===== config.mk =====
export PLATFORM = ihp-sg13g2
export DESIGN_NAME = block_pos_gen_flat
export DESIGN_NICKNAME = d
export VERILOG_FILES = /design/src/rtl/block_pos_gen_if.sv /design/src/rtl/block_pos_gen.sv /design/src/flat_wrapper.sv
export SDC_FILE = /design/constraint.sdc
export NUM_CORES = 1
export LEC_CHECK = 0
export BUFFER_PORTS_ARGS = -buffer_cell sg13g2_buf_2
export CORE_MARGIN = 24
export CORE_UTILIZATION = 50
export CTS_CLUSTER_DIAMETER = 200
export DETAILED_ROUTE_END_ITERATION = 12
export MAX_ROUTING_LAYER = Metal4
export PLACE_DENSITY = 0.77
export SLEW_MARGIN = 0
export SYNTH_ARGS = -nofsm -noshare
export SYNTH_HDL_FRONTEND = slang
export SYNTH_SLANG_ARGS = --single-unit
export TNS_END_PERCENT = 20

===== constraint.sdc =====
create_clock -name clk -period 3.8 [get_ports clk]
set_input_delay 0.57 -clock clk [delete_from_list [all_inputs] [get_ports clk]]
set_output_delay 0.57 -clock clk [all_outputs]
set_load 0.01 [all_outputs]

===== src/rtl/block_pos_gen_if.sv =====
// Handshake bundle between the control FSM, block_pos_gen and the draw datapath.
// Strobes and configuration in, coordinates, colour and lock capture out.
interface block_pos_gen_if #(
   parameter int X_W     = 8,
   parameter int Y_W     = 7,
   parameter int LEVEL_W = 6,
   parameter int SPEED_W = 4
);
   logic               ld_x;
   logic               ld_y;
   logic               restart;
   logic               lock;
   logic [LEVEL_W-1:0] curr_level;
   logic [SPEED_W-1:0] speed;
   logic [3:0]         blk_cells;
   logic [2:0]         colour_in;
   logic               colour_erase_enable;
   logic [X_W-1:0]     x;
   logic [Y_W-1:0]     y;
   logic [2:0]         colour;
   logic               dir;
   logic               moved;
   logic [X_W-1:0]     locked_x;
   logic               locked_valid;

   modport master (
      output ld_x, ld_y, restart, lock, curr_level, speed,
      output blk_cells, colour_in, colour_erase_enable,
      input  x, y, colour, dir, moved, locked_x, locked_valid
   );

   modport slave (
      input  ld_x, ld_y, restart, lock, curr_level, speed,
      input  blk_cells, colour_in, colour_erase_enable,
      output x, y, colour, dir, moved, locked_x, locked_valid
   );
endinterface


===== src/rtl/block_pos_gen.sv =====
// Moving-block position generator: bouncing x, level-derived y, lock capture.
// Define BLOCK_POS_RANDOM_START_EN for an LFSR-randomised restart position.
module block_pos_gen #(
   parameter int X_W     = 8,
   parameter int Y_W     = 7,
   parameter int LEVEL_W = 6,
   parameter int SPEED_W = 4,
   parameter int STEP    = 4,
   parameter int X_LIMIT = 156,
   parameter int Y_BASE  = 116
) (
   input logic          clk,
   input logic          reset,
   block_pos_gen_if.slave bus
);
   localparam int XW4 = X_W + 4;
   localparam int YSW = Y_W + LEVEL_W + 2;

   logic [X_W-1:0]     r_x;
   logic [Y_W-1:0]     r_y;
   logic               r_dir;
   logic [SPEED_W-1:0] r_pre;
   logic               r_moved;
   logic [X_W-1:0]     r_locked_x;
   logic               r_locked_valid;

   logic [X_W-1:0]     w_x_nxt;
   logic               w_dir_nxt;
   logic [SPEED_W-1:0] w_pre_nxt;
   logic               w_moved_nxt;
   logic [Y_W-1:0]     w_y_ld;

   logic [XW4-1:0]     w_cells;
   logic [XW4-1:0]     w_sub;
   logic [X_W-1:0]     w_lim;
   logic [YSW-1:0]     w_ydec;
   logic [X_W-1:0]     w_start_x;
   logic               w_start_dir;

   // Right limit shrinks as the block widens so its right edge stays on screen
   always_comb begin
      w_cells = (bus.blk_cells == 4'd0) ? XW4'(1) : XW4'(bus.blk_cells);
      w_sub   = (w_cells - XW4'(1)) * XW4'(STEP);
      w_lim   = (w_sub > XW4'(X_LIMIT)) ? '0
              : X_W'(XW4'(X_LIMIT) - w_sub);
   end

   always_comb begin
      w_ydec = YSW'(STEP) * YSW'(bus.curr_level);
      w_y_ld = (w_ydec > YSW'(Y_BASE)) ? '0
             : Y_W'(YSW'(Y_BASE) - w_ydec);
   end

`ifdef BLOCK_POS_RANDOM_START_EN
   logic [7:0]     r_lfsr;
   logic           w_lfsr_fb;
   logic [XW4-1:0] w_slots;
   logic [XW4-1:0] w_slot;

   assign w_lfsr_fb = r_lfsr[7] ^ r_lfsr[5] ^ r_lfsr[4] ^ r_lfsr[3];

   always_ff @(posedge clk or posedge reset) begin
      if (reset) r_lfsr <= 8'hA5;
      else       r_lfsr <= {r_lfsr[6:0], w_lfsr_fb};
   end

   always_comb begin
      w_slots     = XW4'(w_lim) / XW4'(STEP) + XW4'(1);
      w_slot      = XW4'(r_lfsr) % w_slots;
      w_start_x   = X_W'(w_slot * XW4'(STEP));
      w_start_dir = r_lfsr[0];
   end
`else
   assign w_start_x   = '0;
   assign w_start_dir = 1'b1;
`endif

   always_comb begin
      w_x_nxt     = r_x;
      w_dir_nxt   = r_dir;
      w_pre_nxt   = r_pre;
      w_moved_nxt = 1'b0;
      if (bus.restart) begin
         w_x_nxt   = w_start_x;
         w_dir_nxt = w_start_dir;
         w_pre_nxt = '0;
      end else if (bus.ld_x) begin
         if (r_pre == bus.speed) begin
            w_pre_nxt = '0;
            if (w_lim < X_W'(STEP)) begin
               w_x_nxt = '0;
            end else if (r_dir) begin
               if (r_x >= w_lim) begin
                  w_dir_nxt = 1'b0;
                  w_x_nxt   = w_lim - X_W'(STEP);
               end else begin
                  w_x_nxt = r_x + X_W'(STEP);
               end
            end else begin
               if (r_x == '0) begin
                  w_dir_nxt = 1'b1;
                  w_x_nxt   = X_W'(STEP);
               end else begin
                  w_x_nxt = r_x - X_W'(STEP);
               end
            end
            w_moved_nxt = (w_x_nxt != r_x);
         end else begin
            w_pre_nxt = r_pre + SPEED_W'(1);
         end
      end
   end

   always_ff @(posedge clk or posedge reset) begin
      if (reset) begin
         r_x     <= '0;
         r_dir   <= 1'b1;
         r_pre   <= '0;
         r_moved <= 1'b0;
      end else begin
         r_x     <= w_x_nxt;
         r_dir   <= w_dir_nxt;
         r_pre   <= w_pre_nxt;
         r_moved <= w_moved_nxt;
      end
   end

   always_ff @(posedge clk or posedge reset) begin
      if (reset)         r_y <= Y_W'(Y_BASE);
      else if (bus.ld_y) r_y <= w_y_ld;
   end

   // Capture uses the pre-update x so a coincident move or restart is ignored
   always_ff @(posedge clk or posedge reset) begin
      if (reset) begin
         r_locked_x     <= '0;
         r_locked_valid <= 1'b0;
      end else begin
         r_locked_valid <= bus.lock;
         if (bus.lock) r_locked_x <= r_x;
      end
   end

   assign bus.x            = r_x;
   assign bus.y            = r_y;
   assign bus.dir          = r_dir;
   assign bus.moved        = r_moved;
   assign bus.locked_x     = r_locked_x;
   assign bus.locked_valid = r_locked_valid;
   assign bus.colour       = bus.colour_erase_enable ? 3'b000 : bus.colour_in;
endmodule


===== src/flat_wrapper.sv =====
// flat-port wrapper written by rule: the top's interface ports become plain ports
module block_pos_gen_flat 
#(
   parameter int X_W     = 8,
   parameter int Y_W     = 7,
   parameter int LEVEL_W = 6,
   parameter int SPEED_W = 4,
   parameter int STEP    = 4,
   parameter int X_LIMIT = 156,
   parameter int Y_BASE  = 116
)
  (clk, reset, bus_ld_x, bus_ld_y, bus_restart, bus_lock, bus_curr_level, bus_speed, bus_blk_cells, bus_colour_in, bus_colour_erase_enable, bus_x, bus_y, bus_colour, bus_dir, bus_moved, bus_locked_x, bus_locked_valid);
  block_pos_gen_if #(.X_W(X_W), .Y_W(Y_W), .LEVEL_W(LEVEL_W), .SPEED_W(SPEED_W)) bus_i ();
  input logic clk;
  input logic reset;
  input wire logic [$bits(bus_i.ld_x)-1:0] bus_ld_x;
  input wire logic [$bits(bus_i.ld_y)-1:0] bus_ld_y;
  input wire logic [$bits(bus_i.restart)-1:0] bus_restart;
  input wire logic [$bits(bus_i.lock)-1:0] bus_lock;
  input wire logic [$bits(bus_i.curr_level)-1:0] bus_curr_level;
  input wire logic [$bits(bus_i.speed)-1:0] bus_speed;
  input wire logic [$bits(bus_i.blk_cells)-1:0] bus_blk_cells;
  input wire logic [$bits(bus_i.colour_in)-1:0] bus_colour_in;
  input wire logic [$bits(bus_i.colour_erase_enable)-1:0] bus_colour_erase_enable;
  output wire logic [$bits(bus_i.x)-1:0] bus_x;
  output wire logic [$bits(bus_i.y)-1:0] bus_y;
  output wire logic [$bits(bus_i.colour)-1:0] bus_colour;
  output wire logic [$bits(bus_i.dir)-1:0] bus_dir;
  output wire logic [$bits(bus_i.moved)-1:0] bus_moved;
  output wire logic [$bits(bus_i.locked_x)-1:0] bus_locked_x;
  output wire logic [$bits(bus_i.locked_valid)-1:0] bus_locked_valid;
  assign bus_i.ld_x = bus_ld_x;
  assign bus_i.ld_y = bus_ld_y;
  assign bus_i.restart = bus_restart;
  assign bus_i.lock = bus_lock;
  assign bus_i.curr_level = bus_curr_level;
  assign bus_i.speed = bus_speed;
  assign bus_i.blk_cells = bus_blk_cells;
  assign bus_i.colour_in = bus_colour_in;
  assign bus_i.colour_erase_enable = bus_colour_erase_enable;
  assign bus_x = bus_i.x;
  assign bus_y = bus_i.y;
  assign bus_colour = bus_i.colour;
  assign bus_dir = bus_i.dir;
  assign bus_moved = bus_i.moved;
  assign bus_locked_x = bus_i.locked_x;
  assign bus_locked_valid = bus_i.locked_valid;
  block_pos_gen #(.X_W(X_W), .Y_W(Y_W), .LEVEL_W(LEVEL_W), .SPEED_W(SPEED_W), .STEP(STEP), .X_LIMIT(X_LIMIT), .Y_BASE(Y_BASE)) u_core (.clk(clk), .reset(reset), .bus(bus_i));
endmodule

==> qor.txt, run 1 <==
Outcome -> completed
Hold slack -> 0.306 ns
Sequential area share after synthesis -> 45.4%
Max frequency -> 0.627 GHz
Worst setup EP type -> flop
Fin. max-slew vios -> 0
Final hold vios -> 0
Hold_buf cts -> 0
Total congestion overflow -> 0
DR iter-0 viols -> 82
Synth Instances -> 193
Setup TNS -> 0 ns
Global-route wire length before repair -> 9.80 mm
Worst VDD drop -> 1.49 mV
Synth cell types -> 29
Pins over their fanout limit -> 0
Max clock buf depth -> 2
Layout Cells excl Fill -> 252
Vias in the first global route -> 1579
Tap Count -> 0
Antenna cells -> 0
Post-route ant nets -> 0
CORE AREA -> 5550 µm²
Crit Path Category -> in -> reg
Startpoint types -> primary input
Mapped Area -> 3020 µm²
I/O Buffers -> 50
FF-to-FF setup slack -> 2.39 ns
Placed cells -> 247
Fin nets -> 278
Fin crit period -> 1.59 ns
Ports -> 53
Max-cap check violation count -> 0
R2r worst-path depth -> 7
Largest net degree at the start of global routing -> 9
Die ar. -> 15800 µm²
Reg2reg start -> u_core.r_pre[1]$_DFFE_PP0P_
Final setup viols -> 0
DRC violations left -> 0
Hold endpoint -> u_core.bus.y[6]$_DFFE_PP1P_
Xor and xnor fraction of the mapped netlist area -> 4.32%
Drt first pass iters -> 4
Row count -> 19
Worst EP arrival -> 1.66 ns
Required time worst endpoint -> 3.86 ns
Initial antenna violation count -> 0
Mean Syn Cell Area -> 15.7 µm²
Worst Tran Pin Value -> 0.337 ns
TritonCTS buffer count -> 5
Worst hold path class -> reg -> reg
Yosys warnings -> 1
CTS tree -> done
Largest family of logic cells by synthesized area -> simple AND/OR/NAND/NOR gates
Setup Skew -> 0.00171 ns
PD cells -> 158 nW/µm²
Worst Min Path Start -> u_core.bus.y[6]$_DFFE_PP1P_
Critical path fanouts, max -> 8
Routability cong. -> 0.650
Setup crit start -> bus_speed[1]
Setup bufs post-CTS -> 0
Via density -> 5.94
Worst path slowest cell -> nor4_2
Total track usage -> 7.58%
Detailed-route wire length -> 6.16 mm
P&R area growth vs syn -> 17.2%
Crit-path cells -> buf_2 > xor2_1 > nor4_2 > nand2_2 > buf_1 > nor3_1 > a22oi_1 > o21ai_1
Root Driver -> buf_4
Sink Count -> 28
Most common cell after layout, fill and taps aside -> buf_2
Leak Pwr -> 140 nW
CTS H-tree depth -> 2
Initial Util -> 54.5%
Routed via count -> 1496
Post_cts resized -> 0
Tcrit/Tclk final -> 42.0%
Proportion of layout cells with a drive suffix above 1 -> 23.0%
Die width -> 126 µm
Critical path's largest stage delay -> 0.33 ns
Commonest non-fill, non-tap cells in the layout -> buf_2 (50), dfrbpq_1 (28), inv_1 (16), a21oi_1 (16)
WL/cell -> 24.4 µm
#FFs+latches synth -> 28
CTS clk-pin slew, worst paths -> 0.05 ns
Die Y -> 126 µm
Worst hold stages -> 2
Insertion delay to the later sink of the worst-skew pair -> 0.19 ns
Post-synthesis simple-gate area fraction -> 22.2%
HPWL Detailed -> 5.04 mm
Post-synthesis mux area share -> 6.00%
Complex-gate fraction of the synthesized area -> 15.4%
Reg-to-reg endpoint -> u_core.bus.x[4]$_DFFE_PP0P_
Slew HR -> 86.5%
Unrepaired setup endpoints after global routing -> no
where the power goes:
group	total, mW	switching (mW)	internal [mW]
sequential	0.404	0.00272	0.402
clock	0.107	0.0582	0.0487
combinational	0.0470	0.0253	0.0216
worst max-delay path, delay by kind of cell:
kind	cells	cell delay [ns]
and+or+nand+nor	3	0.62
buffers and inverters	2	0.23
AOI/OAI and AO/OA	2	0.15
xor gates and xnor gates	1	0.10
cell usage after synthesis, drive strengths merged:
| library cell | number | area share [%] |
|---|---|---|
| a21o | 4 | 1.7 |
| and3 | 3 | 1.3 |
| mux2 | 10 | 6.0 |
| o21ai | 14 | 4.2 |
| xor2 | 5 | 2.4 |
| nor2 | 14 | 3.4 |
| nor4 | 3 | 1.4 |
| or4 | 3 | 1.4 |
| xnor2 | 4 | 1.9 |
| buf | 10 | 3.6 |
| nor3 | 6 | 1.8 |
| a22oi | 9 | 3.2 |
| nand4 | 2 | 0.72 |
| a21oi | 16 | 4.8 |
| or2 | 8 | 2.4 |
| inv | 16 | 2.9 |
| nor2b | 7 | 2.1 |
| nand3 | 5 | 1.5 |
| nand2b | 6 | 1.8 |
| a221oi | 3 | 1.4 |
| and2 | 7 | 2.1 |
| dfrbpq | 28 | 45 |
| tielo | 1 | 0.24 |
| nand2 | 9 | 2.3 |
final cells by class:
type                    count  area (µm²)
flip-flops and latches     28        1370
repair buffers             63         548
clock buffers               5        72.6
fillers                   307        2010
multi-input cells         138        1450
inverters                  16        87.1
tie cells                   2        14.5
flip-flops by register name, indices dropped and copies added (netlist names):
register                 flops
u_core.bus.x                 8
u_core.r_pre                 4
u_core.bus.locked_x          8
u_core.bus.dir               1
u_core.bus.y                 5
u_core.bus.moved             1
u_core.bus.locked_valid      1
how the worst max path moves through the flow:
stage,to,slack (ns),depth (start not counted)
3_5_place_dp,u_core.bus.x[3]$_DFFE_PP0P_,2.01,7
4_1_cts,u_core.bus.x[3]$_DFFE_PP0P_,2.22,7
5_1_grt,u_core.bus.x[3]$_DFFE_PP0P_,2.11,8
6_report,u_core.bus.x[4]$_DFFE_PP0P_,2.21,8
3_3_place_gp,u_core.bus.x[4]$_DFFE_PP0P_,2.03,8
2_1_floorplan,u_core.bus.x[3]$_DFFE_PP0P_,2.26,6
per-stage QoR:
stage / instance area, µm² / utilization (%) / worst slack [ns] / total power, mW
after floorplan: 3030 / - / 2.26 / 0.435
after global placement: 3470 / 62.5 / 2.03 / 0.456
after detailed placement: 3470 / 62.5 / 2.01 / 0.457
after CTS: 3540 / 63.8 / 2.22 / 0.560
after global routing: 3540 / 63.8 / 2.11 / 0.576
final: 3540 / 63.8 / 2.21 / 0.558
per-layer routing:
metal | wire length (µm) | share of wire [%] | vias up | track usage (%)
Metal5 | 0 | 0 | - | -
Metal1 | - | - | 806 | -
Metal2 | 3180 | 52 | 673 | 13.2
Metal4 | 81 | 1.3 | 0 | 0
Metal3 | 2890 | 47 | 17 | 9.08
cells by family after synthesis:
kind of cell    after synthesis
buf+inv                      26
simple gates                 73
other cells                   1
flops                        28
mux                          10
xor+xnor                      9
compound gates               46
No activity file was read; power rests on OpenSTA's default activity.
==> inputs of run 2 (changes only) <==
--- a/config.mk
+++ b/config.mk
@@ -5,13 +5,14 @@
 export SDC_FILE = /design/constraint.sdc
 export NUM_CORES = 1
 export LEC_CHECK = 0
+export ABC_AREA = 1
 export BUFFER_PORTS_ARGS = -buffer_cell sg13g2_buf_2
 export CORE_MARGIN = 24
 export CORE_UTILIZATION = 50
 export CTS_CLUSTER_DIAMETER = 200
 export DETAILED_ROUTE_END_ITERATION = 12
 export MAX_ROUTING_LAYER = Metal4
-export PLACE_DENSITY = 0.77
+export PLACE_DENSITY = 0.78
 export SLEW_MARGIN = 0
 export SYNTH_ARGS = -nofsm -noshare
 export SYNTH_HDL_FRONTEND = slang
==> constraint.sdc (replaced) <==
create_clock -name clk -period 1.5 [get_ports clk]
set_input_delay 0.225 -clock clk [delete_from_list [all_inputs] [get_ports clk]]
set_output_delay 0.225 -clock clk [all_outputs]
set_load 0.01 [all_outputs]
==> run 2 against run 1 <==
Against the previous run:
- die area shrank 3.4%
- global-route usage shrank 0.42 points
- clock skew grew 0.0027 ns
- sequential share of layout area grew 1.8 points
- synthesized cell count grew 1.6%
- wire length shrank 8.4%
- first-iteration DRC count shrank 17%
- total power grew to 2.6 times the previous value
- hold slack lost 0.11 ns
- flip-flop and latch count is the same
- critical path type is now reg -> reg
==> qor.txt, run 2 <==
Sw Ratio -> 15.6% (+0.13 points)
Synth cell types -> 26 (-10%)
Max-cap check violation count -> 0 (unchanged)
CTS clk-pin slew, worst paths -> 0.05 ns (about the same)
Ports -> 53 (unchanged)
FF-to-FF setup slack -> 0.26 ns (-2.13 ns)
Worst VDD drop -> 2.65 mV (+78%)
Routability cong. -> 0.696 (+7.1%)
Fin nets -> 280 (+0.72%)
CORE AREA -> 5410 µm² (-2.5%)
Post-layout util -> 62.6% (-1.2 points)
Fin. max-slew vios -> 0 (unchanged)
Worst hold path class -> in -> reg
I/O Buffers -> 50 (unchanged)
Detailed-route wire length -> 5.64 mm (-8.4%)
Unrepaired setup endpoints after global routing -> no
TritonCTS buffer count -> 5 (unchanged)
Outcome -> completed
Setup bufs post-CTS -> 0 (unchanged)
Row count -> 19 (unchanged)
Power Total -> 1.43 mW (+160%)
Final hold vios -> 0 (unchanged)
Clock power share -> 18.8% (-0.4 points)
Sequential area share after synthesis -> 48.0% (+2.6 points)
Synth top area share -> 48.0% (+2.6 points)
Sequential share of power -> 72.5% (about the same)
Largest net degree at the start of global routing -> 9 (unchanged)
Final setup viols -> 0 (unchanged)
R2r worst-path depth -> 9 (+2)
HPWL Detailed -> 4.61 mm (-8.6%)
Via density -> 5.22 (-12%)
Synth Instances -> 196 (+1.6%)
Max clock buf depth -> 2 (unchanged)
Tap Count -> 0 (unchanged)
Reg-to-reg endpoint -> u_core.bus.x[7]$_DFFE_PP0P_
Die width -> 124 µm (-1.7%)
Setup TNS -> 0 ns (unchanged)
Root Driver -> buf_4
CTS tree -> done
Startpoint types -> flop
Tcrit/Tclk final -> 82.5%
Combinational share of power -> 8.7% (+0.3 points)
Hold_buf cts -> 0 (unchanged)
List of most frequent post-synthesis cells -> nand2_1 (42), dfrbpq_1 (28), inv_1 (21)
NetSw -> 0.224 mW (+160%)
Placed inst area -> 3310 µm² (-4.4%)
PD cells -> 424 nW/µm² (+170%)
Required time worst endpoint -> 1.58 ns (-2.28 ns)
Setup ws final -> 0.263 ns (-1.94 ns)
Post_cts resized -> 0 (unchanged)
Synth top area cells -> dfrbpq_1 (48%), nand2_1 (11%), xnor2_1 (6.1%), nor2_1 (4.8%), nand3_1 (4.4%)
Reg2reg start -> u_core.bus.x[3]$_DFFE_PP0P_
Routed wl Metal3 -> 2.45 mm (-16%)
Crit Path Category -> reg -> reg
Leak Pwr -> 144 nW (+2.6%)
Internal power -> 1.21 mW (+160%)
Drt first pass iters -> 4 (unchanged)
Die ar. -> 15300 µm² (-3.4%)
Post-route ant nets -> 0 (unchanged)
Fin crit period -> 1.24 ns
Worst Setup EP -> u_core.bus.x[7]$_DFFE_PP0P_
Filler cell count -> 295 (-3.9%)
Total track usage -> 7.16% (-0.42 points)
Setup Skew -> 0.00443 ns (+0.00273 ns)
Sink Count -> 28 (unchanged)
Vias in the first global route -> 1370 (-13%)
Insertion delay to the later sink of the worst-skew pair -> 0.19 ns (about the same)
WL/cell -> 22.2 µm (-9.1%)
Worst setup EP type -> flop
Die Y -> 124 µm (-1.7%)
Setup crit start -> u_core.bus.x[3]$_DFFE_PP0P_
Slew HR -> 91.0% (+4.4 points)
Most common cell after layout, fill and taps aside -> buf_2
Proportion of layout cells with a drive suffix above 1 -> 28.0% (+4.9 points)
Worst Tran Pin Value -> 0.226 ns (-0.112 ns)
Pins over their fanout limit -> 0 (unchanged)
WL Metal2 -> 3.09 mm (-2.7%)
Top_reg_cell synth -> dfrbpq_1
DRC violations left -> 0 (unchanged)
Yosys warnings -> 1 (unchanged)
Initial antenna violation count -> 0 (unchanged)
CTS H-tree depth -> 2 (unchanged)
Commonest non-fill, non-tap cells in the layout -> buf_2 (50), nand2_1 (42), dfrbpq_1 (28)
Post-Place Setup Slack -> 0.290 ns (-1.72 ns)
Mapped Area -> 2860 µm² (-5.5%)
Global-route wire length before repair -> 8.83 mm (-9.8%)
DR iter-0 viols -> 68 (-17%)
Critical path fanouts, max -> 5 (-3)
Dominant cell type by area after synthesis -> dfrbpq_1
Max frequency -> 0.808 GHz
Fin area -> 3390 µm² (-4.4%)
Mean Syn Cell Area -> 14.6 µm² (-6.9%)
Routed via count -> 1327 (-11%)
Initial Util -> 52.8% (-1.7 points)
Most common cell in the netlist -> nand2_1
DR WL Metal4 -> 100 µm (+23%)
Total congestion overflow -> 0 (unchanged)
#FFs+latches synth -> 28 (unchanged)
Worst EP arrival -> 1.32 ns (-0.34 ns)
Antenna cells -> 0 (unchanged)
P&R area growth vs syn -> 18.5%
[run 2: cell types whose count changed after synthesis, sizes merged, moves of 8 or more]
cell and change:
o21ai -9, nand2 +40, inv +8, or2 -8
nor2 +8, xnor2 +8, nand3 +9
[run 2: cell type report]
cell class / instances / area (µm²) / area share, %
clock buffers: 5 / 72.6 / 2.14
inverters: 24 / 136 / 4.02
multi-input cells: 138 / 1290 / 38.0
flip-flops and latches: 28 / 1370 / 40.5
tie cells: 2 / 14.5 / 0.428
repair buffers: 57 / 504 / 14.9
[run 2: worst max-delay path, stage by stage, from the launching register on]
cell and delay (ns):
dfrbpq_1 0.25, buf_1 0.14, nand3_1 0.20, nor2_1 0.12, xnor2_1 0.12, nand3_1 0.09
nand3_1 0.06, nand2_1 0.05, nand2_1 0.04, nand2_1 0.04
[run 2: metal layers]
layer / up-vias / share of wire [%] / GRT usage (%)
Metal1: 750 / - / -
Metal2: 561 / 55 / 13.0
Metal3: 16 / 43 / 8.14
Metal4: 0 / 1.8 / 0
Metal5: - / 0 / -
[run 2: power by group through the flow]
stage          registers, mW  logic (mW)  clock network, mW
5_1_grt                 1.04       0.140              0.304
3_5_place_dp            1.05       0.125                  0
6_report                1.04       0.124              0.270
3_3_place_gp            1.05       0.124                  0
4_1_cts                 1.04       0.126              0.279
2_1_floorplan           1.05      0.0626                  0
[run 2: metrics by stage]
step	hold slack, ns	instances
floorplan	0.257	197
global placement	0.283	249
detailed placement	0.287	249
CTS	0.192	254
global route	0.193	254
finish	0.193	254
[run 2: kinds of logic (layout without fill, tap and decap cells)]
logic type      after synthesis  after routing  synth area share (%)
flops                        28             28                  48.0
other cells                   1              2                 0.254
xor+xnor                     14             14                  7.11
buf+inv                      29             86                  6.67
mux                           3              3                  1.90
simple gates                102            102                  29.7
compound gates               19             19                  6.41
[run 2: worst min path at each step]
stage / from / end / slack (ns) / cells after the start
final: bus_ld_y / u_core.bus.y[3]$_DFFE_PP0P_ / 0.19 / 2
after global routing: bus_ld_y / u_core.bus.y[3]$_DFFE_PP0P_ / 0.19 / 2
after CTS: bus_ld_y / u_core.bus.y[3]$_DFFE_PP0P_ / 0.19 / 2
after detailed placement: u_core.bus.y[6]$_DFFE_PP1P_ / u_core.bus.y[6]$_DFFE_PP1P_ / 0.29 / 2
after global placement: u_core.bus.locked_x[2]$_DFFE_PP0P_ / u_core.bus.locked_x[2]$_DFFE_PP0P_ / 0.28 / 2
after floorplan: bus_lock / u_core.bus.locked_valid$_DFF_PP0_ / 0.26 / 0
==> inputs of run 3 (changes only) <==
--- a/config.mk
+++ b/config.mk
@@ -5,10 +5,10 @@
 export SDC_FILE = /design/constraint.sdc
 export NUM_CORES = 1
 export LEC_CHECK = 0
-export ABC_AREA = 1
+export ABC_AREA = 0
 export BUFFER_PORTS_ARGS = -buffer_cell sg13g2_buf_2
 export CORE_MARGIN = 24
-export CORE_UTILIZATION = 50
+export CORE_UTILIZATION = 48
 export CTS_CLUSTER_DIAMETER = 200
 export DETAILED_ROUTE_END_ITERATION = 12
 export MAX_ROUTING_LAYER = Metal4
==> constraint.sdc (replaced) <==
create_clock -name clk -period 1 [get_ports clk]
set_input_delay 0.15 -clock clk [delete_from_list [all_inputs] [get_ports clk]]
set_output_delay 0.15 -clock clk [all_outputs]
set_load 0.01 [all_outputs]
==> run 3 against run 2 <==
Against the previous run:
- the flow now finishes with violations (setup timing)
- critical path depth down 3
- sequential share of layout area down 6.5 points
- via count up 30%
- critical path type unchanged
- total power up 53%
- hold slack worse by 0.15 ns
- final cell count up 20%
- register-to-register slack worse by 0.47 ns
- flip-flop and latch count unchanged
- die area up 6.2%
- combinational power up 73%
==> qor.txt, run 3 (same netlist as run 1, synthesis figures left out) <==
Worst Min Path Start -> bus_lock
Filler cell count -> 316 (+7.1%)
PD cells -> 540 nW/µm² (+27%)
Worst setup EP type -> flop
Worst EP arrival -> 1.27 ns (-0.05 ns)
Worst hold stages -> 1 (-1)
Placed inst area -> 3840 µm² (+16%)
Worst VDD drop -> 4.86 mV (+84%)
R2r worst-path depth -> 6 (-3)
Die Y -> 127 µm (+3.0%)
Pins over their fanout limit -> 0 (unchanged)
Slew HR -> 90.6% (-0.36 points)
Crit Path Category -> reg -> reg
Critical path fanouts, max -> 4 (-1)
Row count -> 20 (+1)
Initial Util -> 50.5% (-2.3 points)
Final hold vios -> 0 (unchanged)
HPWL Detailed -> 5.90 mm (+28%)
Vias in the first global route -> 1795 (+31%)
Critical path's largest stage delay -> 0.20 ns (-0.05 ns)
DR iter-0 viols -> 122 (+79%)
Reg2reg start -> u_core.bus.x[2]$_DFFE_PP0P_
CORE AREA -> 5990 µm² (+11%)
P&R area growth vs syn -> 34.1%
Reg-to-reg endpoint -> u_core.bus.x[4]$_DFFE_PP0P_
Fin crit period -> 1.20 ns (-0.0333 ns)
Worst hold path class -> in -> reg
Seq. cell area -> 1380 µm² (+0.40%)
Power Total -> 2.19 mW (+53%)
Outcome -> complete, but fails checks
Fin. max-slew vios -> 0 (unchanged)
Drt first pass iters -> 6 (+2)
Root Driver -> buf_4
Detailed-route wire length -> 7.33 mm (+30%)
FF-to-FF setup slack -> -0.20 ns (-0.47 ns)
CTS tree -> done
Most common cell after layout, fill and taps aside -> buf_2
Proportion of layout cells with a drive suffix above 1 -> 27.8% (-0.17 points)
Max clock buf depth -> 2 (unchanged)
Post-route ant nets -> 0 (unchanged)
Routability cong. -> 0.701 (+0.72%)
Commonest non-fill, non-tap cells in the layout -> buf_2 (60), buf_1 (52), dfrbpq_1 (25)
Placed cells -> 292 (+17%)
Worst Tran Pin Value -> 0.235 ns (+0.00908 ns)
Routed via count -> 1731 (+30%)
Required time worst endpoint -> 1.07 ns (-0.51 ns)
TritonCTS buffer count -> 5 (unchanged)
Total track usage -> 8.76% (+1.6 points)
Tcrit/Tclk final -> 120% (+38 points)
Tap Count -> 0 (unchanged)
Layout Cells excl Fill -> 306 (+20%)
Failing checks -> setup timing
Initial antenna violation count -> 0 (unchanged)
Die width -> 127 µm (+3.0%)
Worst path slowest cell -> dfrbpq_2
Insertion delay to the later sink of the worst-skew pair -> 0.20 ns (about the same)
Startpoint types -> flop
Setup Skew -> 0.00392 ns (-0.000514 ns)
WL/cell -> 24.0 µm (+7.9%)
Fin nets -> 330 (+18%)
DRC violations left -> 0 (unchanged)
Setup ws final -> -0.204 ns (-0.467 ns)
Leak Pwr -> 142 nW (-1.4%)
Global-route wire length before repair -> 11.5 mm (+30%)
Post-layout util -> 67.7% (+5.1 points)
CTS H-tree depth -> 2 (unchanged)
Setup TNS -> -1.69 ns (-1.69 ns)
Final setup viols -> 11 (+11)
Via density -> 5.66 (+8.3%)
Largest net degree at the start of global routing -> 9 (unchanged)
Sink Count -> 28 (unchanged)
Crit-path cells -> a21o_1 > a221oi_1 > or4_1 > and3_2 > mux2_1 > o21ai_1
Hold_buf cts -> 0 (unchanged)
Total congestion overflow -> 0 (unchanged)
Die ar. -> 16200 µm² (+6.2%)
I/O Buffers -> 50 (unchanged)
Unrepaired setup endpoints after global routing -> yes
Max-cap check violation count -> 0 (unchanged)
CTS clk-pin slew, worst paths -> 0.05 ns (about the same)
Ports -> 53 (unchanged)
Max frequency -> 0.831 GHz (+2.8%)
Fin area -> 4050 µm² (+20%)
Hold endpoint -> u_core.bus.locked_valid$_DFF_PP0_
Antenna cells -> 0 (unchanged)
Multi-input logic area -> 1500 µm² (+16%)
==> run 3: layer usage <==
| layer | vias to the layer above | routed length (µm) | GRT usage [%] | part of all wire (%) |
|---|---|---|---|---|
| Metal2 | 754 | 4080 | 17.2 | 56 |
| Metal3 | 66 | 2990 | 9.04 | 41 |
| Metal5 | - | 0 | - | 0 |
| Metal4 | 0 | 263 | 0 | 3.6 |
| Metal1 | 911 | - | - | - |
==> run 3: where the power goes <==
part / switching (mW) / internal, mW
clock network: 0.234 / 0.208
registers: 0.00668 / 1.53
logic: 0.114 / 0.101
total: 0.354 / 1.83
==> run 3: how the worst max path moves through the flow <==
stage | cells after the start | end | startpoint
after floorplan | 7 | u_core.bus.x[4]$_DFFE_PP0P_ | u_core.bus.x[3]$_DFFE_PP0P_
after global placement | 7 | u_core.bus.x[4]$_DFFE_PP0P_ | bus_blk_cells[0]
final | 6 | u_core.bus.x[4]$_DFFE_PP0P_ | u_core.bus.x[2]$_DFFE_PP0P_
after CTS | 6 | u_core.bus.x[4]$_DFFE_PP0P_ | u_core.bus.x[2]$_DFFE_PP0P_
after global routing | 6 | u_core.bus.x[4]$_DFFE_PP0P_ | u_core.bus.x[2]$_DFFE_PP0P_
after detailed placement | 7 | u_core.bus.x[7]$_DFFE_PP0P_ | bus_speed[2]
==> run 3: critical path, delay by kind of cell, from the launching register on <==
family / cells / cell delay, ns
compound gates: 3 / 0.38
mux: 1 / 0.17
flops: 1 / 0.20
simple gates: 2 / 0.32
==> run 3: what timing repair did <==
item                       CTS  global route
setup endpoints to repair   14            15
hold endpoints to repair     0             0
pin swaps                   12             4
gates resized for setup      9             7
setup buffers                4             3
==> run 3: final cells by class <==
cell class | count | share of cell area (%)
clock buffer | 7 | 2.15
inverter | 16 | 2.15
multi-input combinational | 138 | 37.0
sequential | 28 | 34.0
tie | 2 | 0.358
timing repair buffer | 115 | 24.4
==> run 3: metrics by stage <==
step           hold WS (ns)  setup WS, ns
3_5_place_dp          0.250        -0.247
6_report             0.0449        -0.204
4_1_cts              0.0409        -0.201
3_3_place_gp          0.245        -0.207
2_1_floorplan         0.182        -0.210
5_1_grt              0.0322        -0.301
